This run uses the IHP SG13G2 PDK with a modified .lib file. The gates' delay, capacitance and power values were changed, so the results differ from those of the original IHP SG13G2. The other PDK files (.lef, .gds, wire RC) are unchanged.

## src/rtl/adder_2stage_pkg.sv

```systemverilog
// Shared constants for the two-stage pipelined adder: default width, half-width helper
// and the pipeline latencies seen by benches in each build.
package adder_2stage_pkg;

  localparam int DEFAULT_WIDTH = 32;
  localparam int LAT_BASE      = 2;
  localparam int LAT_IN_REG    = 3;

  function automatic int half_w(input int width);
    return width / 2;
  endfunction

endpackage

```

## src/rtl/adder_half.sv

```systemverilog
// Combinational HALF-bit adder with carry-in and carry-out; one instance per pipeline stage.
module adder_half #(
  parameter int HALF = 16
) (
  input  logic [HALF-1:0] a,
  input  logic [HALF-1:0] b,
  input  logic            cin,
  output logic [HALF-1:0] sum,
  output logic            cout
);

  logic [HALF:0] full;

  assign full = {1'b0, a} + {1'b0, b} + {{HALF{1'b0}}, cin};
  assign sum  = full[HALF-1:0];
  assign cout = full[HALF];

endmodule

```

## src/rtl/adder_2stage.sv

```systemverilog
// Two-stage pipelined unsigned adder: lower half plus carry in stage 1, upper half in stage 2.
// Optional input register stage selected by `define ADDER_2STAGE_IN_REG_EN (latency 3 instead of 2).
module adder_2stage
  import adder_2stage_pkg::*;
#(
  parameter int WIDTH = DEFAULT_WIDTH
) (
  input  logic             clock,
  input  logic             reset,
  input  logic [WIDTH-1:0] in_1,
  input  logic [WIDTH-1:0] in_2,
  output logic [WIDTH:0]   out_sum
);

  localparam int HALF = half_w(WIDTH);

  logic [WIDTH-1:0] a_p0;
  logic [WIDTH-1:0] b_p0;

  // Stage 0: operands presented to the lower-half adder
`ifdef ADDER_2STAGE_IN_REG_EN
  always_ff @(posedge clock or negedge reset) begin
    if (!reset) begin
      a_p0 <= '0;
      b_p0 <= '0;
    end else begin
      a_p0 <= in_1;
      b_p0 <= in_2;
    end
  end
`else
  assign a_p0 = in_1;
  assign b_p0 = in_2;
`endif

  logic [HALF-1:0] lo_sum_c;
  logic            c_mid_c;

  adder_half #(.HALF(HALF)) u_lo (
    .a    (a_p0[HALF-1:0]),
    .b    (b_p0[HALF-1:0]),
    .cin  (1'b0),
    .sum  (lo_sum_c),
    .cout (c_mid_c)
  );

  logic [HALF-1:0] lo_sum_p1;
  logic            c_mid_p1;
  logic [HALF-1:0] hi_a_p1;
  logic [HALF-1:0] hi_b_p1;

  // Stage 1: lower-half sum, mid carry and untouched upper halves
  always_ff @(posedge clock or negedge reset) begin
    if (!reset) begin
      lo_sum_p1 <= '0;
      c_mid_p1  <= 1'b0;
      hi_a_p1   <= '0;
      hi_b_p1   <= '0;
    end else begin
      lo_sum_p1 <= lo_sum_c;
      c_mid_p1  <= c_mid_c;
      hi_a_p1   <= a_p0[WIDTH-1:HALF];
      hi_b_p1   <= b_p0[WIDTH-1:HALF];
    end
  end

  logic [HALF-1:0] hi_sum_c;
  logic            c_out_c;

  adder_half #(.HALF(HALF)) u_hi (
    .a    (hi_a_p1),
    .b    (hi_b_p1),
    .cin  (c_mid_p1),
    .sum  (hi_sum_c),
    .cout (c_out_c)
  );

  // Stage 2: full-width result with carry-out as MSB
  always_ff @(posedge clock or negedge reset) begin
    if (!reset) begin
      out_sum <= '0;
    end else begin
      out_sum <= {c_out_c, hi_sum_c, lo_sum_p1};
    end
  end

endmodule

```

## config.mk

```make
export PLATFORM = ihp-sg13g2
export DESIGN_NAME = adder_2stage
export DESIGN_NICKNAME = d
export VERILOG_FILES = /design/src/rtl/adder_2stage_pkg.sv /design/src/rtl/adder_half.sv /design/src/rtl/adder_2stage.sv
export SDC_FILE = /design/constraint.sdc
export NUM_CORES = 1
export LEC_CHECK = 0
export BUFFER_PORTS_ARGS = -buffer_cell sg13g2_buf_4
export CAP_MARGIN = 0
export CORE_UTILIZATION = 50
export CTS_CLUSTER_DIAMETER = 60
export DETAILED_ROUTE_END_ITERATION = 8
export LIB_FILES = /design/modified/sg13g2_stdcell_typ_1p20V_25C.lib
export PLACE_DENSITY = 0.75
export SLEW_MARGIN = 30
export SYNTH_ARGS = -nofsm -noshare
export SYNTH_HDL_FRONTEND = slang
export SYNTH_SLANG_ARGS = --single-unit
```

## constraint.sdc

```tcl
create_clock -name clock -period 2.8 [get_ports clock]
set_input_delay 0.56 -clock clock [delete_from_list [all_inputs] [get_ports clock]]
set_output_delay 0.56 -clock clock [all_outputs]
set_load 0.005 [all_outputs]
```

## ihp-sg13g2_excerpts/config.mk

```make
# Excerpt of ihp-sg13g2/config.mk
# A value set with ?= is a default, which the design's own settings replace.
export DONT_USE_CELLS += \
sg13g2_lgcp_1 \
sg13g2_sighold \
sg13g2_slgcp_1 \
sg13g2_dfrbp_2
export IO_PLACER_V ?= Metal2
export IO_PLACER_H ?= Metal3
export MIN_ROUTING_LAYER    ?= Metal2
export MAX_ROUTING_LAYER    ?= Metal5
```

## ihp-sg13g2_excerpts/tech.lef

```lef
# Excerpt of ihp-sg13g2/lef/sg13g2_tech.lef
LAYER Metal2
  TYPE ROUTING ;
  DIRECTION VERTICAL ;
  PITCH 0.48 ;
  WIDTH 0.20 ;
END Metal2
LAYER Metal3
  TYPE ROUTING ;
  DIRECTION HORIZONTAL ;
  PITCH 0.42 ;
  WIDTH 0.20 ;
END Metal3
LAYER Metal4
  TYPE ROUTING ;
  DIRECTION VERTICAL ;
  PITCH 0.48 ;
  WIDTH 0.20 ;
END Metal4
LAYER Metal5
  TYPE ROUTING ;
  DIRECTION HORIZONTAL ;
  PITCH 0.42 ;
  WIDTH 0.20 ;
END Metal5
# Excerpt of ihp-sg13g2/lef/sg13g2_stdcell.lef
SITE CoreSite
  CLASS CORE ;
  SIZE 0.48 BY 3.78 ;
END CoreSite
```

## ihp-sg13g2_excerpts/setRC.tcl

```tcl
# Excerpt of ihp-sg13g2/setRC.tcl
# Resistance in kohm and capacitance in pF, per um of wire. Final timing uses extracted values instead.
set_layer_rc -layer Metal2 -resistance 2.53519E-03 -capacitance 1.69121E-04
set_layer_rc -layer Metal3 -resistance 1.54329E-03 -capacitance 1.82832E-04
set_layer_rc -layer Metal4 -resistance 6.31424E-04 -capacitance 1.66454E-04
set_layer_rc -layer Metal5 -resistance 6.84051E-04 -capacitance 8.57431E-05
set_wire_rc -signal -resistance 2.07259E-03 -capacitance 1.73072E-04
set_wire_rc -clock -resistance 2.48603E-03 -capacitance 1.44812E-04
```

## ihp-sg13g2_excerpts/modified/cells.lib

```liberty
/* modified .lib (not the original values) */
/* Excerpt of the modified library that the flow read. It holds, for a selection of cell families,
   the type with the most instances after synthesis of the first run. It also covers part of the
   worst setup path after layout of the first run. Delay tables are given for some arcs of that
   path, cut to the rows and columns near its slews and loads. Where several tables fit an arc's
   edges, the slowest sets its delay; tables that set no delay on this path are left out. The other
   tables are samples, cut to their first index points. Everything else is left out. */
/* /design/modified/sg13g2_stdcell_typ_1p20V_25C.lib (modified) */
library (sg13g2_stdcell_typ_1p20V_25C) {
  delay_model : table_lookup;
  capacitive_load_unit (1,pf);
  leakage_power_unit : "1pW";
  time_unit : "1ns";
  voltage_unit : "1V";
  nom_voltage : 1.2;
  power_lut_template (POWER_7x7ds1) {
    variable_1 : input_transition_time;
    variable_2 : total_output_net_capacitance;
  }
  lu_table_template (TIMING_DELAY_7x7ds1) {
    variable_1 : input_net_transition;
    variable_2 : total_output_net_capacitance;
  }
  power_lut_template (passive_POWER_7x1ds1) {
    variable_1 : input_transition_time;
  }
  cell (sg13g2_a21oi_1) {
    area : 9.072;
    cell_leakage_power : 93.8711;
    pin (Y) {
      direction : "output";
      function : "!((A1*A2)+B1)";
      max_capacitance : 0.3;
    }
    pin (A1) {
      direction : "input";
      capacitance : 0.00256183;
      rise_capacitance : 0.00253803;
      fall_capacitance : 0.00258563;
    }
    pin (A2) {
      direction : "input";
      capacitance : 0.00259207;
      rise_capacitance : 0.00263145;
      fall_capacitance : 0.00255269;
    }
    pin (B1) {
      direction : "input";
      capacitance : 0.00244655;
      rise_capacitance : 0.00250648;
      fall_capacitance : 0.00238662;
    }
  }
  cell (sg13g2_a221oi_1) {
    area : 14.5152;
    pin (Y) {
      direction : "output";
      function : "!((A1*A2)+(B1*B2)+C1)";
      max_capacitance : 0.3;
      timing () {
        related_pin : "B2";
        timing_sense : negative_unate;
        timing_type : combinational;
        when : "(A1 * !A2 * B1 * !C1)";
        cell_fall (TIMING_DELAY_7x7ds1) {
          index_1 ("0.0186, 0.0966, 0.174");
          index_2 ("0.001, 0.0234");
          values ( \
            "0.0369162, 0.106972", \
            "0.059205, 0.134769", \
            "0.0743145, 0.158897" \
          );
        }
      }
    }
    pin (A1) {
      direction : "input";
      capacitance : 0.00252157;
      rise_capacitance : 0.00250006;
      fall_capacitance : 0.00254307;
    }
    pin (A2) {
      direction : "input";
      capacitance : 0.0025521;
      rise_capacitance : 0.00259315;
      fall_capacitance : 0.00251106;
    }
    pin (B1) {
      direction : "input";
      capacitance : 0.00248585;
      rise_capacitance : 0.00247878;
      fall_capacitance : 0.00249292;
    }
    pin (B2) {
      direction : "input";
      capacitance : 0.0025675;
      rise_capacitance : 0.00262246;
      fall_capacitance : 0.00251255;
    }
    pin (C1) {
      direction : "input";
      capacitance : 0.00242752;
      rise_capacitance : 0.00249336;
      fall_capacitance : 0.00236167;
    }
  }
  cell (sg13g2_and2_1) {
    area : 9.072;
    cell_leakage_power : 174.765;
    pin (X) {
      direction : "output";
      function : "(A*B)";
      max_capacitance : 0.3;
      timing () {
        related_pin : "A";
        timing_sense : positive_unate;
        timing_type : combinational;
        cell_rise (TIMING_DELAY_7x7ds1) {
          index_1 ("0.0186, 0.0966");
          index_2 ("0.001, 0.0234, 0.039");
          values ( \
            "0.0623196, 0.126977, 0.168058", \
            "0.092578, 0.15815, 0.19916" \
          );
        }
      }
    }
    pin (A) {
      direction : "input";
      capacitance : 0.00261884;
      rise_capacitance : 0.0026207;
      fall_capacitance : 0.00261696;
    }
    pin (B) {
      direction : "input";
      capacitance : 0.0026122;
      rise_capacitance : 0.00266718;
      fall_capacitance : 0.00255722;
    }
  }
  cell (sg13g2_buf_2) {
    area : 9.072;
    cell_leakage_power : 167.021;
    pin (X) {
      direction : "output";
      function : "A";
      max_capacitance : 0.6;
      timing () {
        related_pin : "A";
        timing_sense : positive_unate;
        timing_type : combinational;
        cell_rise (TIMING_DELAY_7x7ds1) {
          index_1 ("0.0186, 0.0966");
          index_2 ("0.001, 0.0468");
          values ( \
            "0.0588717, 0.132512", \
            "0.0981838, 0.172959" \
          );
        }
      }
    }
    pin (A) {
      direction : "input";
      capacitance : 0.00233114;
      rise_capacitance : 0.00237007;
      fall_capacitance : 0.00229221;
    }
  }
  cell (sg13g2_dfrbpq_1) {
    area : 48.9888;
    cell_leakage_power : 372.677;
    pin (Q) {
      direction : "output";
      function : "IQ";
      max_capacitance : 0.3;
      timing () {
        related_pin : "CLK";
        timing_sense : non_unate;
        timing_type : rising_edge;
        cell_rise (TIMING_DELAY_7x7ds1) {
          index_1 ("0.0186, 0.0966");
          index_2 ("0.001, 0.0234");
          values ( \
            "0.171943, 0.243712", \
            "0.213271, 0.285672" \
          );
        }
      }
    }
    pin (CLK) {
      direction : "input";
      capacitance : 0.00307434;
      rise_capacitance : 0.00329598;
      fall_capacitance : 0.00281577;
      internal_power () {
        rise_power (passive_POWER_7x1ds1) {
          index_1 ("0.0186, 0.0966, 0.174");
          values ( \
            "0.0149132, 0.0143917, 0.0144273" \
          );
        }
      }
    }
    pin (D) {
      direction : "input";
      capacitance : 0.00157578;
      rise_capacitance : 0.00156458;
      fall_capacitance : 0.00158699;
    }
    pin (RESET_B) {
      direction : "input";
      capacitance : 0.00564619;
      rise_capacitance : 0.00565721;
      fall_capacitance : 0.005637;
    }
    ff (IQ,IQN) {
      clear : "RESET_B'";
      clocked_on : "CLK";
      next_state : "D";
    }
  }
  cell (sg13g2_inv_1) {
    area : 5.4432;
    cell_leakage_power : 40.322;
    pin (Y) {
      direction : "output";
      function : "!(A)";
      max_capacitance : 0.3;
      timing () {
        related_pin : "A";
        timing_sense : negative_unate;
        timing_type : combinational;
        cell_rise (TIMING_DELAY_7x7ds1) {
          index_1 ("0.0186, 0.0966, 0.174");
          index_2 ("0.001, 0.0234, 0.039");
          values ( \
            "0.0215929, 0.0891417, 0.134544", \
            "0.0418251, 0.133748, 0.180959", \
            "0.0519323, 0.169082, 0.221799" \
          );
        }
      }
    }
    pin (A) {
      direction : "input";
      capacitance : 0.00306817;
      rise_capacitance : 0.00312354;
      fall_capacitance : 0.00301281;
    }
  }
  cell (sg13g2_nand2_1) {
    area : 7.2576;
    cell_leakage_power : 85.3079;
    pin (Y) {
      direction : "output";
      function : "!(A*B)";
      max_capacitance : 0.3;
    }
    pin (A) {
      direction : "input";
      capacitance : 0.00346312;
      rise_capacitance : 0.00351317;
      fall_capacitance : 0.00341306;
    }
    pin (B) {
      direction : "input";
      capacitance : 0.00357374;
      rise_capacitance : 0.00371524;
      fall_capacitance : 0.00343224;
    }
  }
  cell (sg13g2_nand4_1) {
    area : 10.8864;
    pin (Y) {
      direction : "output";
      function : "!(A*B*C*D)";
      max_capacitance : 0.3;
      timing () {
        related_pin : "A";
        timing_sense : negative_unate;
        timing_type : combinational;
        cell_fall (TIMING_DELAY_7x7ds1) {
          index_1 ("0.0966, 0.174");
          index_2 ("0.001, 0.0234, 0.039");
          values ( \
            "0.1116, 0.361131, 0.525903", \
            "0.136282, 0.405678, 0.571487" \
          );
        }
      }
    }
    pin (A) {
      direction : "input";
      capacitance : 0.00344524;
      rise_capacitance : 0.00348296;
      fall_capacitance : 0.0034075;
    }
    pin (B) {
      direction : "input";
      capacitance : 0.00361241;
      rise_capacitance : 0.00372838;
      fall_capacitance : 0.00349643;
    }
    pin (C) {
      direction : "input";
      capacitance : 0.00363488;
      rise_capacitance : 0.0037661;
      fall_capacitance : 0.00350366;
    }
    pin (D) {
      direction : "input";
      capacitance : 0.00359921;
      rise_capacitance : 0.00374552;
      fall_capacitance : 0.0034529;
    }
  }
  cell (sg13g2_nor2_1) {
    area : 7.2576;
    cell_leakage_power : 105.313;
    pin (Y) {
      direction : "output";
      function : "!(A+B)";
      max_capacitance : 0.3;
      timing () {
        related_pin : "A";
        timing_sense : negative_unate;
        timing_type : combinational;
        cell_fall (TIMING_DELAY_7x7ds1) {
          index_1 ("0.0966, 0.174");
          index_2 ("0.001, 0.0234");
          values ( \
            "0.061724, 0.147896", \
            "0.0798155, 0.190374" \
          );
        }
      }
    }
    pin (A) {
      direction : "input";
      capacitance : 0.00319271;
      rise_capacitance : 0.00316279;
      fall_capacitance : 0.00322264;
    }
    pin (B) {
      direction : "input";
      capacitance : 0.00306501;
      rise_capacitance : 0.00314241;
      fall_capacitance : 0.00298761;
    }
  }
  cell (sg13g2_o21ai_1) {
    area : 9.072;
    cell_leakage_power : 115.242;
    pin (Y) {
      direction : "output";
      function : "!((A1+A2)*B1)";
      max_capacitance : 0.3;
      timing () {
        related_pin : "A2";
        timing_sense : negative_unate;
        timing_type : combinational;
        cell_rise (TIMING_DELAY_7x7ds1) {
          index_1 ("0.0186, 0.0966");
          index_2 ("0.001, 0.0234");
          values ( \
            "0.079538, 0.294255", \
            "0.11954, 0.342709" \
          );
        }
      }
      internal_power () {
        related_pin : "B1";
        rise_power (POWER_7x7ds1) {
          index_1 ("0.0186, 0.0966, 0.174");
          index_2 ("0.001, 0.0234");
          values ( \
            "0.00153626, 0.00200214", \
            "0.00139714, 0.00178803", \
            "0.00153165, 0.00165681" \
          );
        }
      }
    }
    pin (A1) {
      direction : "input";
      capacitance : 0.0028321;
      rise_capacitance : 0.00290991;
      fall_capacitance : 0.00275429;
    }
    pin (A2) {
      direction : "input";
      capacitance : 0.0028061;
      rise_capacitance : 0.00296313;
      fall_capacitance : 0.00264907;
    }
    pin (B1) {
      direction : "input";
      capacitance : 0.00269609;
      rise_capacitance : 0.00277168;
      fall_capacitance : 0.0026205;
    }
  }
  cell (sg13g2_or2_1) {
    area : 9.072;
    cell_leakage_power : 73.5328;
    pin (X) {
      direction : "output";
      function : "(A+B)";
      max_capacitance : 0.3;
      timing () {
        related_pin : "A";
        timing_sense : positive_unate;
        timing_type : combinational;
        cell_rise (TIMING_DELAY_7x7ds1) {
          index_1 ("0.0186, 0.0966");
          index_2 ("0.001, 0.0234");
          values ( \
            "0.059185, 0.128458", \
            "0.0982069, 0.168029" \
          );
        }
      }
    }
    pin (A) {
      direction : "input";
      capacitance : 0.00291312;
      rise_capacitance : 0.00290197;
      fall_capacitance : 0.00292426;
    }
    pin (B) {
      direction : "input";
      capacitance : 0.0027106;
      rise_capacitance : 0.00277177;
      fall_capacitance : 0.00264942;
    }
  }
  cell (sg13g2_xnor2_1) {
    area : 14.5152;
    cell_leakage_power : 118.808;
    pin (Y) {
      direction : "output";
      function : "!(A^B)";
      max_capacitance : 0.3;
      internal_power () {
        related_pin : "B";
        rise_power (POWER_7x7ds1) {
          index_1 ("0.0186, 0.0966");
          index_2 ("0.001, 0.0234, 0.039");
          values ( \
            "0.00859103, 0.00855533, 0.00836042", \
            "0.00822687, 0.00839713, 0.00835575" \
          );
        }
      }
    }
    pin (A) {
      direction : "input";
      capacitance : 0.00601532;
      rise_capacitance : 0.00605083;
      fall_capacitance : 0.0059798;
    }
    pin (B) {
      direction : "input";
      capacitance : 0.00544449;
      rise_capacitance : 0.00546728;
      fall_capacitance : 0.0054217;
    }
  }
  cell (sg13g2_xor2_1) {
    area : 14.5152;
    pin (X) {
      direction : "output";
      function : "(A^B)";
      max_capacitance : 0.3;
      timing () {
        related_pin : "B";
        timing_sense : positive_unate;
        timing_type : combinational;
        when : "!A";
        cell_rise (TIMING_DELAY_7x7ds1) {
          index_1 ("0.0186, 0.0966, 0.174");
          index_2 ("0.001, 0.0234");
          values ( \
            "0.0786017, 0.213514", \
            "0.111485, 0.248678", \
            "0.133841, 0.271114" \
          );
        }
      }
    }
    pin (A) {
      direction : "input";
      capacitance : 0.00614744;
      rise_capacitance : 0.00622061;
      fall_capacitance : 0.00607426;
    }
    pin (B) {
      direction : "input";
      capacitance : 0.0054951;
      rise_capacitance : 0.00558194;
      fall_capacitance : 0.00540826;
    }
  }
}
```

(results with the modified .lib)
---- Word level (Yosys, flattened, before mapping) ----
Index checks and enable logic that the tools add are counted.
word-level totals
  bits of input ports ..................... 66
  word-level logic and storage cells ...... 8
  register bits ........................... 82
  output and inout port bits .............. 33
operators by class
  add/sub/neg operators ................... 3
operators with widths
  cell              count
  $add A16 B16 Y17  2
  $add A17 B1 Y17   1

---- Longest topological paths before layout ----
Gate-level depths: netlist of the first run.
  depth in word-level cells ............... 2
  mapped depth ............................ 12
  mapped depth without buffers ............ 11

---- By module ----
Synthesis of the first run repeated with hierarchy kept, for this count alone.
second synthesis, totals
  cells, all modules ...................... 311
  area total of the unflattened synthesis .. 6564.3 µm²
by module, submodules not included
  module        times used  area each (µm²)  cells each  sequential area each (µm²)
  adder_2stage  1           4024.3           83          4017.1
  adder_half    2           1270.0           114         0.0

---- Worst setup path before layout of the first run ----
Ideal clock, no wire load.
  path kind ............................... input to register
  start point ............................. input in_1[1]
  end point ............................... register lo_sum_p1[15]
  cell stages on the path ................. 11
  path buffers ............................ 0
  required time ........................... 2658 ps
  setup time .............................. 142 ps
  arrival ................................. 2021 ps
  setup slack ............................. 637 ps
  path through ............................ nor2_2 o21ai_1 a221oi_1 inv_1 a221oi_1 nor3_2 or4_1 a221oi_1 nor3_1 o21ai_1 xnor2_1
on the way
  longest elaborated chain between the ends .. 1
ends and longest elaborated chain
  element               RTL line            text
  from (decl)           adder_2stage.sv:10  input logic [WIDTH-1:0] in_1,
  $add A16 B16 Y17      adder_half.sv:14    assign full = {1'b0, a} + {1'b0, b} + {{HALF{1'b0}}, cin};
  via lo_sum_c[15]      adder_2stage.sv:36  logic [HALF-1:0] lo_sum_c;
  to (signal assigned)  adder_2stage.sv:60  lo_sum_p1 <= lo_sum_c;
  to (decl)             adder_2stage.sv:47  logic [HALF-1:0] lo_sum_p1;
The timed path passes the listed nets, and every way through them passes these cells.

---- Worst setup path after layout of the first run ----
  start point ............................. register c_mid_p1
  end point ............................... register out_sum[27]
on the way
  longest elaborated chain between the ends .. 1
ends and longest elaborated chain
  element                 RTL line            text
  from (decl)             adder_2stage.sv:48  logic c_mid_p1;
  from (signal assigned)  adder_2stage.sv:61  c_mid_p1 <= c_mid_c;
  $add A17 B1 Y17         adder_half.sv:14
  via hi_sum_c[11]        adder_2stage.sv:67  logic [HALF-1:0] hi_sum_c;
  to (signal assigned)    adder_2stage.sv:83  out_sum <= {c_out_c, hi_sum_c, lo_sum_p1};
  to (decl)               adder_2stage.sv:12  output logic [WIDTH:0] out_sum
The timed path passes the listed nets, and every way through them passes these cells.

---- The excerpt's cells in the synthesized netlist of the first run ----
cells by type
  library cell      count  total area (µm²)
  dfrbpq_1          82     4017.1
  xnor2_1           42     609.6
  o21ai_1           31     281.2
  nand2_1           26     188.7
  nor2_1            26     188.7
  xor2_1            21     304.8
  inv_1             20     108.9
  a21oi_1           13     117.9
  or2_1             9      81.6
  a221oi_1          8      116.1
  nand4_1           5      54.4
  and2_1            5      45.4
  buf_2             1      9.1
  other types (18)  45     482.6
  all cells         334    6606.2

---- Cell delays on the worst setup path of the routed design of the first run ----
Loads are pin plus wire capacitance. Wire resistance can move a delay away from a plain table lookup.
launch
  path kind ............................... register to register
  launch clock arrival .................... 0.3351 ns
arc by arc
  library cell  arc       edge in and out  input wire delay (ns)  slew at the input (ns)  output load (pF)  cell delay (ns)
  dfrbpq_1      CLK -> Q  rise -> rise     0.0000                 0.0359                  0.0189            0.2383
  a21oi_1       A2 -> Y   rise -> fall     0.0003                 0.0927                  0.0065            0.0711
  nor2_2        B -> Y    fall -> rise     0.0001                 0.0482                  0.0164            0.1072
  a221oi_1      B2 -> Y   rise -> fall     0.0003                 0.1036                  0.0035            0.0691
  o21ai_1       A1 -> Y   fall -> rise     0.0000                 0.0576                  0.0287            0.3754
  o21ai_1       A1 -> Y   rise -> fall     0.0006                 0.4161                  0.0113            0.2595
  o21ai_1       B1 -> Y   fall -> rise     0.0001                 0.1759                  0.0071            0.1303
  nand4_1       A -> Y    rise -> fall     0.0001                 0.1429                  0.0184            0.3296
  nor2_1        B -> Y    fall -> rise     0.0003                 0.3190                  0.0042            0.1384
  nor2_1        A -> Y    rise -> fall     0.0000                 0.1174                  0.0134            0.1178
  o21ai_1       A2 -> Y   fall -> rise     0.0002                 0.0823                  0.0068            0.1691
  xor2_1        B -> X    rise -> rise     0.0000                 0.1445                  0.0026            0.1350
end of the path
  arrival ................................. 2.4780 ns
  required time ........................... 2.9961 ns
  setup slack ............................. 0.5181 ns

(results with the modified .lib)
==> impl_metrics.yaml, run 1 <==
outcome:
  status: "finished with violations"
  violations: "fanout limit"
critical_path:
  crit_required_ns: 3.00
  critical_path_arrival_ns: 2.48
  worstSetupPathType: "flop to flop"
  ff2ff_path_depth: 11
  r2r_setup_slack_ns: 0.52
  critPathCaptureType: "flop"
  rr_endpoint: "out_sum[27]$_DFF_PN0_"
  critPathMaxFanout: 6
  timing.rr.start: "c_mid_p1$_DFF_PN0_"
  start_kind: "flop"
sta:
  whs_ns: 0.213
  worst-slew-pin-transition_ns: 0.416
  drv_fanout: 1
  min_period_ns: 2.28
  slew_headroom_pct: 83.4
  worst_slack_ns: 0.518
  final.setup.tns_ns: 0
  setup_violations: 0
  finalHoldViolations: 0
  rsz0062_at_grt: "false"
  finalCritPeriodShare_pct: 81.5
  fin_worst_skew_ns: 0.00708
  fmax_mhz: 438
  drv_slew: 0
placed_design:
  pre_cts_ws_ns: 0.341
  io_buffers: 98
  placed_cell_area_sq_mm: 0.00811
  dp_hpwl_microns: 8710
  gp_congestion: 0.534
layout:
  final_cell_mix: "buf_4, dfrbpq_1, xnor2_1"
  insertedDiodeCount: 0
  areaGrowthSynthToFinish_pct: 31.7
  fillCellCount: 599
  nNetsFinal: 528
  stdcell_area_sq_mm: 0.00870
  drive_gt1_share_pct: 29.3
  final_common_cell: "buf_4"
clock_tree:
  h-tree-depth: 4
  path_clk_slew_ns: 0.04
  clkLatencyLatePin_ns: 0.34
  cts_buffer_depth: 2
  numCtsBuffers: 17
  cts_root_buf: "buf_4"
  cts_resized: 0
  cts_hold_buf: 0
  cts_setup_buffers: 0
  cts_tree: "built"
  cts_sinks: 82
power_and_ir_drop:
  powerDensity_mw_per_mm2: 431
  p_int_w: 0.00326
  switching_share_pct: 13.2
  combinationalPowerShare_pct: 10.3
  seq_power_share_pct: 64.4
  pwr-share-clk_pct: 25.2
  ir_worst_vdd_mv: 3.15
  p_sw_w: 0.000495
  p_leak_nw: 327
global_routing:
  grt_max_degree: 17
  grt_use_total_pct: 6.94
  overflow: 0
  grt_pass1_vias: 2683
  grt_pass1_wl_microns: 17200
  grt_antenna_before_repair: 0
detailed_routing:
  routed.top_layer: "Metal4"
  drt_iter0_drc: 158
  via_per_inst: 5.47
  dr.pass1.iters: 6
  wl_microns: 10800
  drc_errors: 0
  vias: 2594
  wl_metal4_microns: 217
  wl_per_cell_microns: 22.9
  wl_metal3_microns: 4210
  ant_nets: 0
  wl_metal2_microns: 6410
floorplanning:
  rows: 30
  die_h_microns: 150
  die_x_microns: 150
  ios: 99
  initial_core_util_pct: 51.0
  dieArea_sq_mm: 0.0225
  core_sq_mm: 0.0130
  taps: 0
hold_path:
  hp-start: "lo_sum_p1[0]$_DFF_PN0_"
  worstHoldPathType: "flop to flop"
  hold_depth: 0
  hold_end: "out_sum[0]$_DFF_PN0_"
yosys:
  yosysWarnings: 1
  syn-num-nets: 400
  ys_types: 31
  synth-seq-cells: 82
  avgSynthCellArea_sq_um: 19.8
  syn_inst: 334
  ys_seq_area_share_pct: 60.8
  netlist_area_sq_mm: 0.00661
flow_run:
  maxCapViolCount: 0
-- how the worst max path moves through the flow --
stage	endpoint	startpoint	depth (start not counted)	slack [ns]
2_1_floorplan	lo_sum_p1[15]$_DFF_PN0_	in_1[1]	11	0.64
4_1_cts	out_sum[31]$_DFF_PN0_	c_mid_p1$_DFF_PN0_	11	0.48
6_report	out_sum[27]$_DFF_PN0_	c_mid_p1$_DFF_PN0_	11	0.52
3_3_place_gp	lo_sum_p1[15]$_DFF_PN0_	in_1[1]	12	0.41
5_1_grt	out_sum[27]$_DFF_PN0_	c_mid_p1$_DFF_PN0_	11	0.25
3_5_place_dp	lo_sum_p1[15]$_DFF_PN0_	in_1[1]	12	0.34
-- cell type report --
cell class | instances | area [sq um] | area share, %
Clock buffer | 31 | 595 | 6.84
Timing Repair Buffer | 111 | 1520 | 17.4
Multi-Input combinational cell | 229 | 2460 | 28.2
Sequential cell | 82 | 4020 | 46.2
Inverter | 21 | 116 | 1.33
-- per-layer routing --
metal / vias to the layer above / GRT usage (%)
Metal2: 1083 / 19.2
Metal1: 1462 / -
Metal5: - / 0
Metal4: 0 / 0.124
Metal3: 49 / 9.58
-- flip-flops by register name (all words and copies together), names as in the netlist --
signal	flops
out_sum	33
hi_a_p1	16
hi_b_p1	16
lo_sum_p1	16
c_mid_p1	1
-- synthesized netlist by cell type --
| cell | n | area [sq um] |
|---|---|---|
| or4_1 | 1 | 14.5 |
| nand2_1 | 26 | 189 |
| a221oi_1 | 8 | 116 |
| nor2b_1 | 2 | 18.1 |
| xnor2_1 | 42 | 610 |
| or2_1 | 9 | 81.6 |
| a22oi_1 | 1 | 10.8 |
| nand2_2 | 1 | 10.9 |
| and2_1 | 5 | 45.4 |
| nor2_1 | 26 | 189 |
| inv_1 | 20 | 109 |
| o21ai_1 | 31 | 281 |
| nor3_2 | 1 | 16.3 |
| nand3_1 | 9 | 81.6 |
| nor3_1 | 6 | 54.4 |
| nand3b_1 | 1 | 12.7 |
| buf_1 | 1 | 7.26 |
| a21oi_1 | 13 | 118 |
| nand4_1 | 5 | 54.4 |
| a21o_1 | 7 | 88.9 |
| or4_2 | 1 | 16.3 |
| buf_2 | 1 | 9.07 |
| and3_2 | 1 | 12.7 |
| or2_2 | 1 | 10.9 |
| nor2_2 | 3 | 32.7 |
| dfrbpq_1 | 82 | 4020 |
| nand2b_1 | 2 | 18.1 |
| and3_1 | 2 | 25.4 |
| inv_2 | 1 | 7.26 |
| xor2_1 | 21 | 305 |
| nor4_1 | 4 | 43.5 |
-- worst max-delay path, stage by stage, from the launching register on --
cell and delay [ns]:
dfrbpq_1 0.24, a21oi_1 0.07, nor2_2 0.11, a221oi_1 0.07
o21ai_1 0.38, o21ai_1 0.26, o21ai_1 0.13, nand4_1 0.33
nor2_1 0.14, nor2_1 0.12, o21ai_1 0.17, xor2_1 0.14
-- kinds of logic after synthesis --
family	Yosys count	synth area share (%)
flip-flops	82	60.8
buffers and inverters	23	2.00
AND/OR/NAND/NOR	106	14.0
XOR/XNOR	63	13.8
AO/OA/AOI/OAI	60	9.31
-- power groups by stage --
stage / clock, W / sequential, W / combinational (W)
2_1_floorplan: 0 / 0.00243 / 0.000158
3_3_place_gp: 0 / 0.00244 / 0.000385
3_5_place_dp: 0 / 0.00244 / 0.000391
4_1_cts: 0.000968 / 0.00242 / 0.000392
5_1_grt: 0.00102 / 0.00243 / 0.000423
6_report: 0.000948 / 0.00242 / 0.000387
-- metrics by stage --
stage               util, %  total power, W  std cells
floorplan                 -         0.00259        334
global placement       62.6         0.00282        443
detailed placement     62.6         0.00283        443
CTS                    67.2         0.00378        474
global route           67.2         0.00388        474
finish                 67.2         0.00375        474
No activity file was read; power rests on OpenSTA's default activity.
==> run 2: changes to the inputs <==
CORE_UTILIZATION = 48   (was 50)
clock period = 1.9 ns   (was 2.8 ns; I/O delays follow)
(results with the modified .lib)
==> run 2 against run 1 <==
The flow still finishes with violations (fanout limit). First-iteration DRC count fell by 4.4%. Via count is 11% higher. Register-to-register slack got worse by 0.49 ns. Routed wire length grew 6.5%. Core utilization rose by 2.6 points. Global-route usage up 0.095 points. Combinational power rose by 61%. Design area is 6.0% higher. Sequential cell count unchanged. Sequential share of layout area decreased by 2.5 points. Largest cell class unchanged. Highest routed layer unchanged.
==> impl_metrics.yaml, run 2 (synthesized netlist as in run 1, its figures left out) <==
layout:
  fillCellCount: 598
  final_core_util_pct: 69.8
  largest_register_ffs: 33
  multi_input_comb_area_sq_mm: 0.00250
  stdcell_area_sq_mm: 0.00923
  areaGrowthSynthToFinish_pct: 39.7
  fin_cells: 536
  final_cell_mix: "buf_4, dfrbpq_1, buf_1"
  final_common_cell: "buf_4"
  regMostFlops: "out_sum"
  insertedDiodeCount: 0
  register_area_sq_mm: 0.00403
  nNetsFinal: 590
  drive_gt1_share_pct: 29.3
sta:
  min_period_ns: 1.87
  rsz0062_at_grt: "true"
  drv_fanout: 1
  finalHoldViolations: 0
  finalCritPeriodShare_pct: 98.6
  worst-slew-pin-transition_ns: 0.268
  fmax_mhz: 534
  worst_slack_ns: 0.0259
  drv_slew: 0
  fin_worst_skew_ns: 0.00512
  slew_headroom_pct: 89.3
  setup_violations: 0
clock_tree:
  cts_sinks: 82
  cts_root_buf: "buf_4"
  cts_hold_buf: 0
  numCtsBuffers: 17
  clkLatencyLatePin_ns: 0.34
  cts_buffer_depth: 2
  path_clk_slew_ns: 0.04
  h-tree-depth: 4
  cts_tree: "built"
placed_design:
  dp.cells: 493
  pre_cts_ws_ns: -0.202
  dp_hpwl_microns: 9210
  gp_congestion: 0.524
  placed_cell_area_sq_mm: 0.00848
  io_buffers: 98
detailed_routing:
  wl_per_cell_microns: 21.5
  via_per_inst: 5.37
  drc_errors: 0
  drt_iter0_drc: 151
  dr.pass1.iters: 4
  wl_microns: 11500
  ant_nets: 0
  vias: 2879
global_routing:
  grt_use_total_pct: 7.03
  overflow: 0
  grt_max_degree: 17
  grt_pass1_wl_microns: 18300
  grt_antenna_before_repair: 0
  grt_pass1_vias: 2811
floorplanning:
  ios: 99
  rows: 30
  die_x_microns: 152
  initial_core_util_pct: 49.9
  die_h_microns: 152
  taps: 0
  dieArea_sq_mm: 0.0232
  core_sq_mm: 0.0132
critical_path:
  critPathCaptureType: "flop"
  max_stage_delay_ns: 0.22
  path_cells: "nor2_2 -> nor2_2 -> a221oi_1 -> o21ai_1 -> buf_2 -> o21ai_1 -> buf_2 -> nand4_1 -> nand4_1 -> buf_2 -> nor2b_2 -> o21ai_1 -> buf_1 -> xnor2_1"
  start_kind: "flop"
  critical_path_arrival_ns: 2.08
  worst_path_max_delay_cell: "dfrbpq_2"
  critPathMaxFanout: 4
  crit_required_ns: 2.10
  worstSetupPathType: "flop to flop"
power_and_ir_drop:
  p_leak_nw: 315
  powerDensity_mw_per_mm2: 606
  total_power_w: 0.00560
  ir_worst_vdd_mv: 6.52
outcome:
  violations: "fanout limit"
  status: "finished with violations"
flow_run:
  maxCapViolCount: 0
hold_path:
  worstHoldPathType: "input port to flop"
[run 2: changes by cell type in the layout (fill, tap and decap cells not counted), moves of 5 or more]
cell	previous run	this run
buf_1	12	67
buf_2	1	7
dfrbpq_1	82	77
dfrbpq_2	0	5
[run 2: report_power, final]
part / internal, W / switching [W] / total (W)
Clock: 0.000942 / 0.000462 / 0.00140
Sequential: 0.00351 / 0.0000609 / 0.00357
Combinational: 0.000390 / 0.000233 / 0.000623
[run 2: critical path, delay by kind of cell, from the launching register on]
kind | cells | cell delay (ns)
AND/OR/NAND/NOR | 5 | 0.44
AO/OA/AOI/OAI | 4 | 0.50
XOR/XNOR | 1 | 0.09
flip-flops | 1 | 0.22
buffers and inverters | 4 | 0.48
[run 2: final timing paths]
check | startpoint | endpoint | slack (ns) | depth (start not counted)
setup / recovery | c_mid_p1$_DFF_PN0_ | out_sum[30]$_DFF_PN0_ | 0.03 | 14
hold / removal | in_1[27] | hi_a_p1[11]$_DFF_PN0_ | 0.13 | 1
setup reg to reg | c_mid_p1$_DFF_PN0_ | out_sum[30]$_DFF_PN0_ | 0.03 | 14
hold reg to reg | lo_sum_p1[6]$_DFF_PN0_ | out_sum[6]$_DFF_PN0_ | 0.21 | 0
max in group asynchronous | reset | lo_sum_p1[4]$_DFF_PN0_ | 1.11 | 3
min in group asynchronous | reset | hi_a_p1[6]$_DFF_PN0_ | 0.27 | 1
[run 2: timing repair]
item / in CTS / in global routing
setup endpoints to repair: 3 / 5
resized for setup: 8 / 5
setup buffers: 3 / 9
pin swaps: 10 / 15
[run 2: through the flow]
stage                     TNS (ns)  hold slack (ns)
final                            0            0.130
after global routing        -0.313           0.0870
after CTS                 -0.00516            0.115
after detailed placement    -0.867            0.204
after global placement      -0.438            0.204
after floorplan            -0.0551            0.203
[run 2: area by class of cell]
class	instances	area share, %
timing repair buffer	173	21.6
sequential	82	43.6
multi-input combinational	229	27.0
inverter	21	1.26
clock buffer	31	6.45
[run 2: per-layer routing]
| layer | global-route usage (%) | vias to the layer above | wire length, microns |
|---|---|---|---|
| Metal4 | 0.0587 | 0 | 274 |
| Metal2 | 19.4 | 1237 | 6710 |
| Metal1 | - | 1588 | - |
| Metal3 | 9.84 | 54 | 4560 |
| Metal5 | 0 | - | 0 |
==> run 3: changes to the inputs <==
PLACE_DENSITY = 0.76   (was 0.75)
RECOVER_POWER = 50   (was unset)
SYNTH_HIERARCHICAL = 1   (was unset)
clock period = 1.7 ns   (was 1.9 ns; I/O delays follow)
(results with the modified .lib)
==> run 3 against run 2 <==
The run still ends with fanout limit unresolved. Design area down 6.6%. Non-clock buffer count down 46. Routed wire length down 7.2%. Fmax up 17%. Combinational power up 3%. Via count down 11%. Die area down 0.49%. Clock skew about the same. Critical path depth down 5. Clock-buffer cell count unchanged. Total power up 11%. Critical path type unchanged. Largest cell class unchanged. Largest power group unchanged.
==> impl_metrics.yaml, run 3 <==
power_and_ir_drop:
  powerDensity_mw_per_mm2: 718
  ir_worst_vdd_mv: 26.7
  p_leak_nw: 343
sta:
  finalHoldViolations: 0
  slew_headroom_pct: 90.0
  final.setup.tns_ns: 0
  whs_ns: 0.191
  fmax_mhz: 623
  drv_slew: 0
  setup_violations: 0
  worst-slew-pin-transition_ns: 0.252
  drv_fanout: 1
  finalCritPeriodShare_pct: 94.3
  fin_worst_skew_ns: 0.00487
  min_period_ns: 1.60
detailed_routing:
  wl_metal2_microns: 6220
  wl_per_cell_microns: 23.0
  wl_metal3_microns: 4280
  via_per_inst: 5.48
  ant_nets: 0
  wl_microns: 10700
  drc_errors: 0
  vias: 2548
  drt_iter0_drc: 112
  dr.pass1.iters: 4
  wl_metal4_microns: 198
critical_path:
  worst_path_max_delay_cell: "dfrbpq_2"
  crit_required_ns: 1.90
  worstSetupPathType: "flop to flop"
  critPathMaxFanout: 7
  path_cells: "o21ai_1 -> o21ai_1 -> a21o_1 -> a21o_1 -> a221oi_1 -> nor2b_2 -> o21ai_1 -> o21ai_1 -> xnor2_1"
  path_delay_family: "compound AO/OA/AOI/OAI gates"
  start_kind: "flop"
  critPathCaptureType: "flop"
  critical_path_arrival_ns: 1.81
  max_stage_delay_ns: 0.24
  critPathMostFrequentCell: "o21ai_1"
  worst-path-buf-inv: 0
floorplanning:
  die_h_microns: 152
  die_x_microns: 152
  ios: 99
  initial_core_util_pct: 49.6
  dieArea_sq_mm: 0.0231
  taps: 0
  core_sq_mm: 0.0132
  rows: 30
layout:
  fillCellCount: 633
  final_common_cell: "dfrbpq_1"
  fin_cells: 465
  areaGrowthSynthToFinish_pct: 31.4
  regMostFlops: "out_sum"
  stdcell_area_sq_mm: 0.00862
  insertedDiodeCount: 0
  largest_register_ffs: 33
  nNetsFinal: 519
  drive_gt1_share_pct: 21.7
  final_cell_mix: "dfrbpq_1, buf_4, xnor2_1"
yosys:
  yosysTopAreaCell: "dfrbpq_1"
  syn_inst: 311
  ys_seq_area_share_pct: 61.2
  synth.area.top_cells: "dfrbpq_1, xnor2_1, o21ai_1"
  yosysWarnings: 5
  netlist_area_sq_mm: 0.00656
  synth-seq-cells: 82
  synth_top_area_share_pct: 61.2
  synthFlopType: "dfrbpq_1"
  synth.most_common_cell: "dfrbpq_1"
  ys_types: 26
  synthTopCellsByCount: "dfrbpq_1, xnor2_1, nand2_1, nor2_1, o21ai_1"
  avgSynthCellArea_sq_um: 21.1
placed_design:
  dp.cells: 426
  dp_hpwl_microns: 8460
  io_buffers: 98
  gp_congestion: 0.545
  placed_cell_area_sq_mm: 0.00800
global_routing:
  grt_antenna_before_repair: 0
  grt_pass1_vias: 2483
  grt_max_degree: 17
  grt_pass1_wl_microns: 16600
  overflow: 0
  grt_use_total_pct: 6.43
outcome:
  status: "finished with violations"
  violations: "fanout limit"
clock_tree:
  cts_tree: "built"
  numCtsBuffers: 17
  cts_hold_buf: 0
  cts_sinks: 82
  clkLatencyLatePin_ns: 0.34
  cts_root_buf: "buf_4"
  cts_buffer_depth: 2
  path_clk_slew_ns: 0.04
  h-tree-depth: 4
hold_path:
  worstHoldPathType: "input port to flop"
flow_run:
  maxCapViolCount: 0
-- run 3: cell types whose count changed in the layout (fill, tap and decap cells not counted), moves of 7 or more --
cell / before / now
a21o_1: 7 / 14
dlygate4sd2_1: 0 / 32
buf_4: 113 / 78
o21ai_1: 31 / 24
xor2_1: 21 / 14
buf_2: 7 / 0
inv_1: 20 / 6
nand3_1: 9 / 2
xnor2_1: 42 / 50
buf_1: 67 / 32
-- run 3: timing repair --
item / in CTS / in global routing
hold endpoints to repair: 0 / 0
resized for setup: 0 / 3
setup buffers: 0 / 8
endpoints found under the setup margin: 0 / 1
-- run 3: cell type report --
type                            count  area (sq um)  area share [%]
Clock buffer                       31           595            6.90
Tie cell                            3          21.8           0.252
Inverter                            6          32.7           0.379
Timing Repair Buffer              127          1610            18.7
Sequential cell                    82          4020            46.6
Multi-Input combinational cell    216          2340            27.1
-- run 3: path summary, 6_finish.rpt --
kind	from	end	slack (ns)	cells past startpoint
worst max-delay path	hi_a_p1[3]$_DFF_PN0_	out_sum[31]$_DFF_PN0_	0.1	9
worst max register to register	hi_a_p1[3]$_DFF_PN0_	out_sum[31]$_DFF_PN0_	0.1	9
max in group asynchronous	reset	hi_a_p1[10]$_DFF_PN0_	0.86	3
worst min register to register	lo_sum_p1[12]$_DFF_PN0_	out_sum[12]$_DFF_PN0_	0.21	0
min in group asynchronous	reset	out_sum[23]$_DFF_PN0_	0.33	1
worst min-delay path	in_1[0]	lo_sum_p1[0]$_DFF_PN0_	0.19	2
-- run 3: report_power, final --
group / switching, W / internal [W]
registers: 0.0000640 / 0.00392
logic: 0.000242 / 0.000400
clock network: 0.000509 / 0.00105
-- run 3: routing by layer --
| layer | share of wire (%) | track usage [%] | up-vias |
|---|---|---|---|
| Metal3 | 40 | 9.17 | 70 |
| Metal1 | - | - | 1411 |
| Metal5 | 0.028 | 0 | - |
| Metal2 | 58 | 17.6 | 1065 |
| Metal4 | 1.8 | 0 | 2 |
-- run 3: logic make-up after synthesis --
family          after synthesis  synth area share (%)
buf+inv                      12                  3.04
compound gates               66                  10.6
simple gates                 86                  10.9
flops                        82                  61.2
other cells                   1                 0.111
xor+xnor                     64                  14.2
-- run 3: through the flow --
| step | worst slack (ns) | util, % | total power [W] |
|---|---|---|---|
| global placement | 0.0903 | 60.5 | 0.00465 |
| global route | -0.0479 | 65.2 | 0.00638 |
| finish | 0.0961 | 65.2 | 0.00619 |
| CTS | 0.0775 | 65.0 | 0.00623 |
| detailed placement | 0.00444 | 60.5 | 0.00467 |
| floorplan | 0.111 | - | 0.00429 |
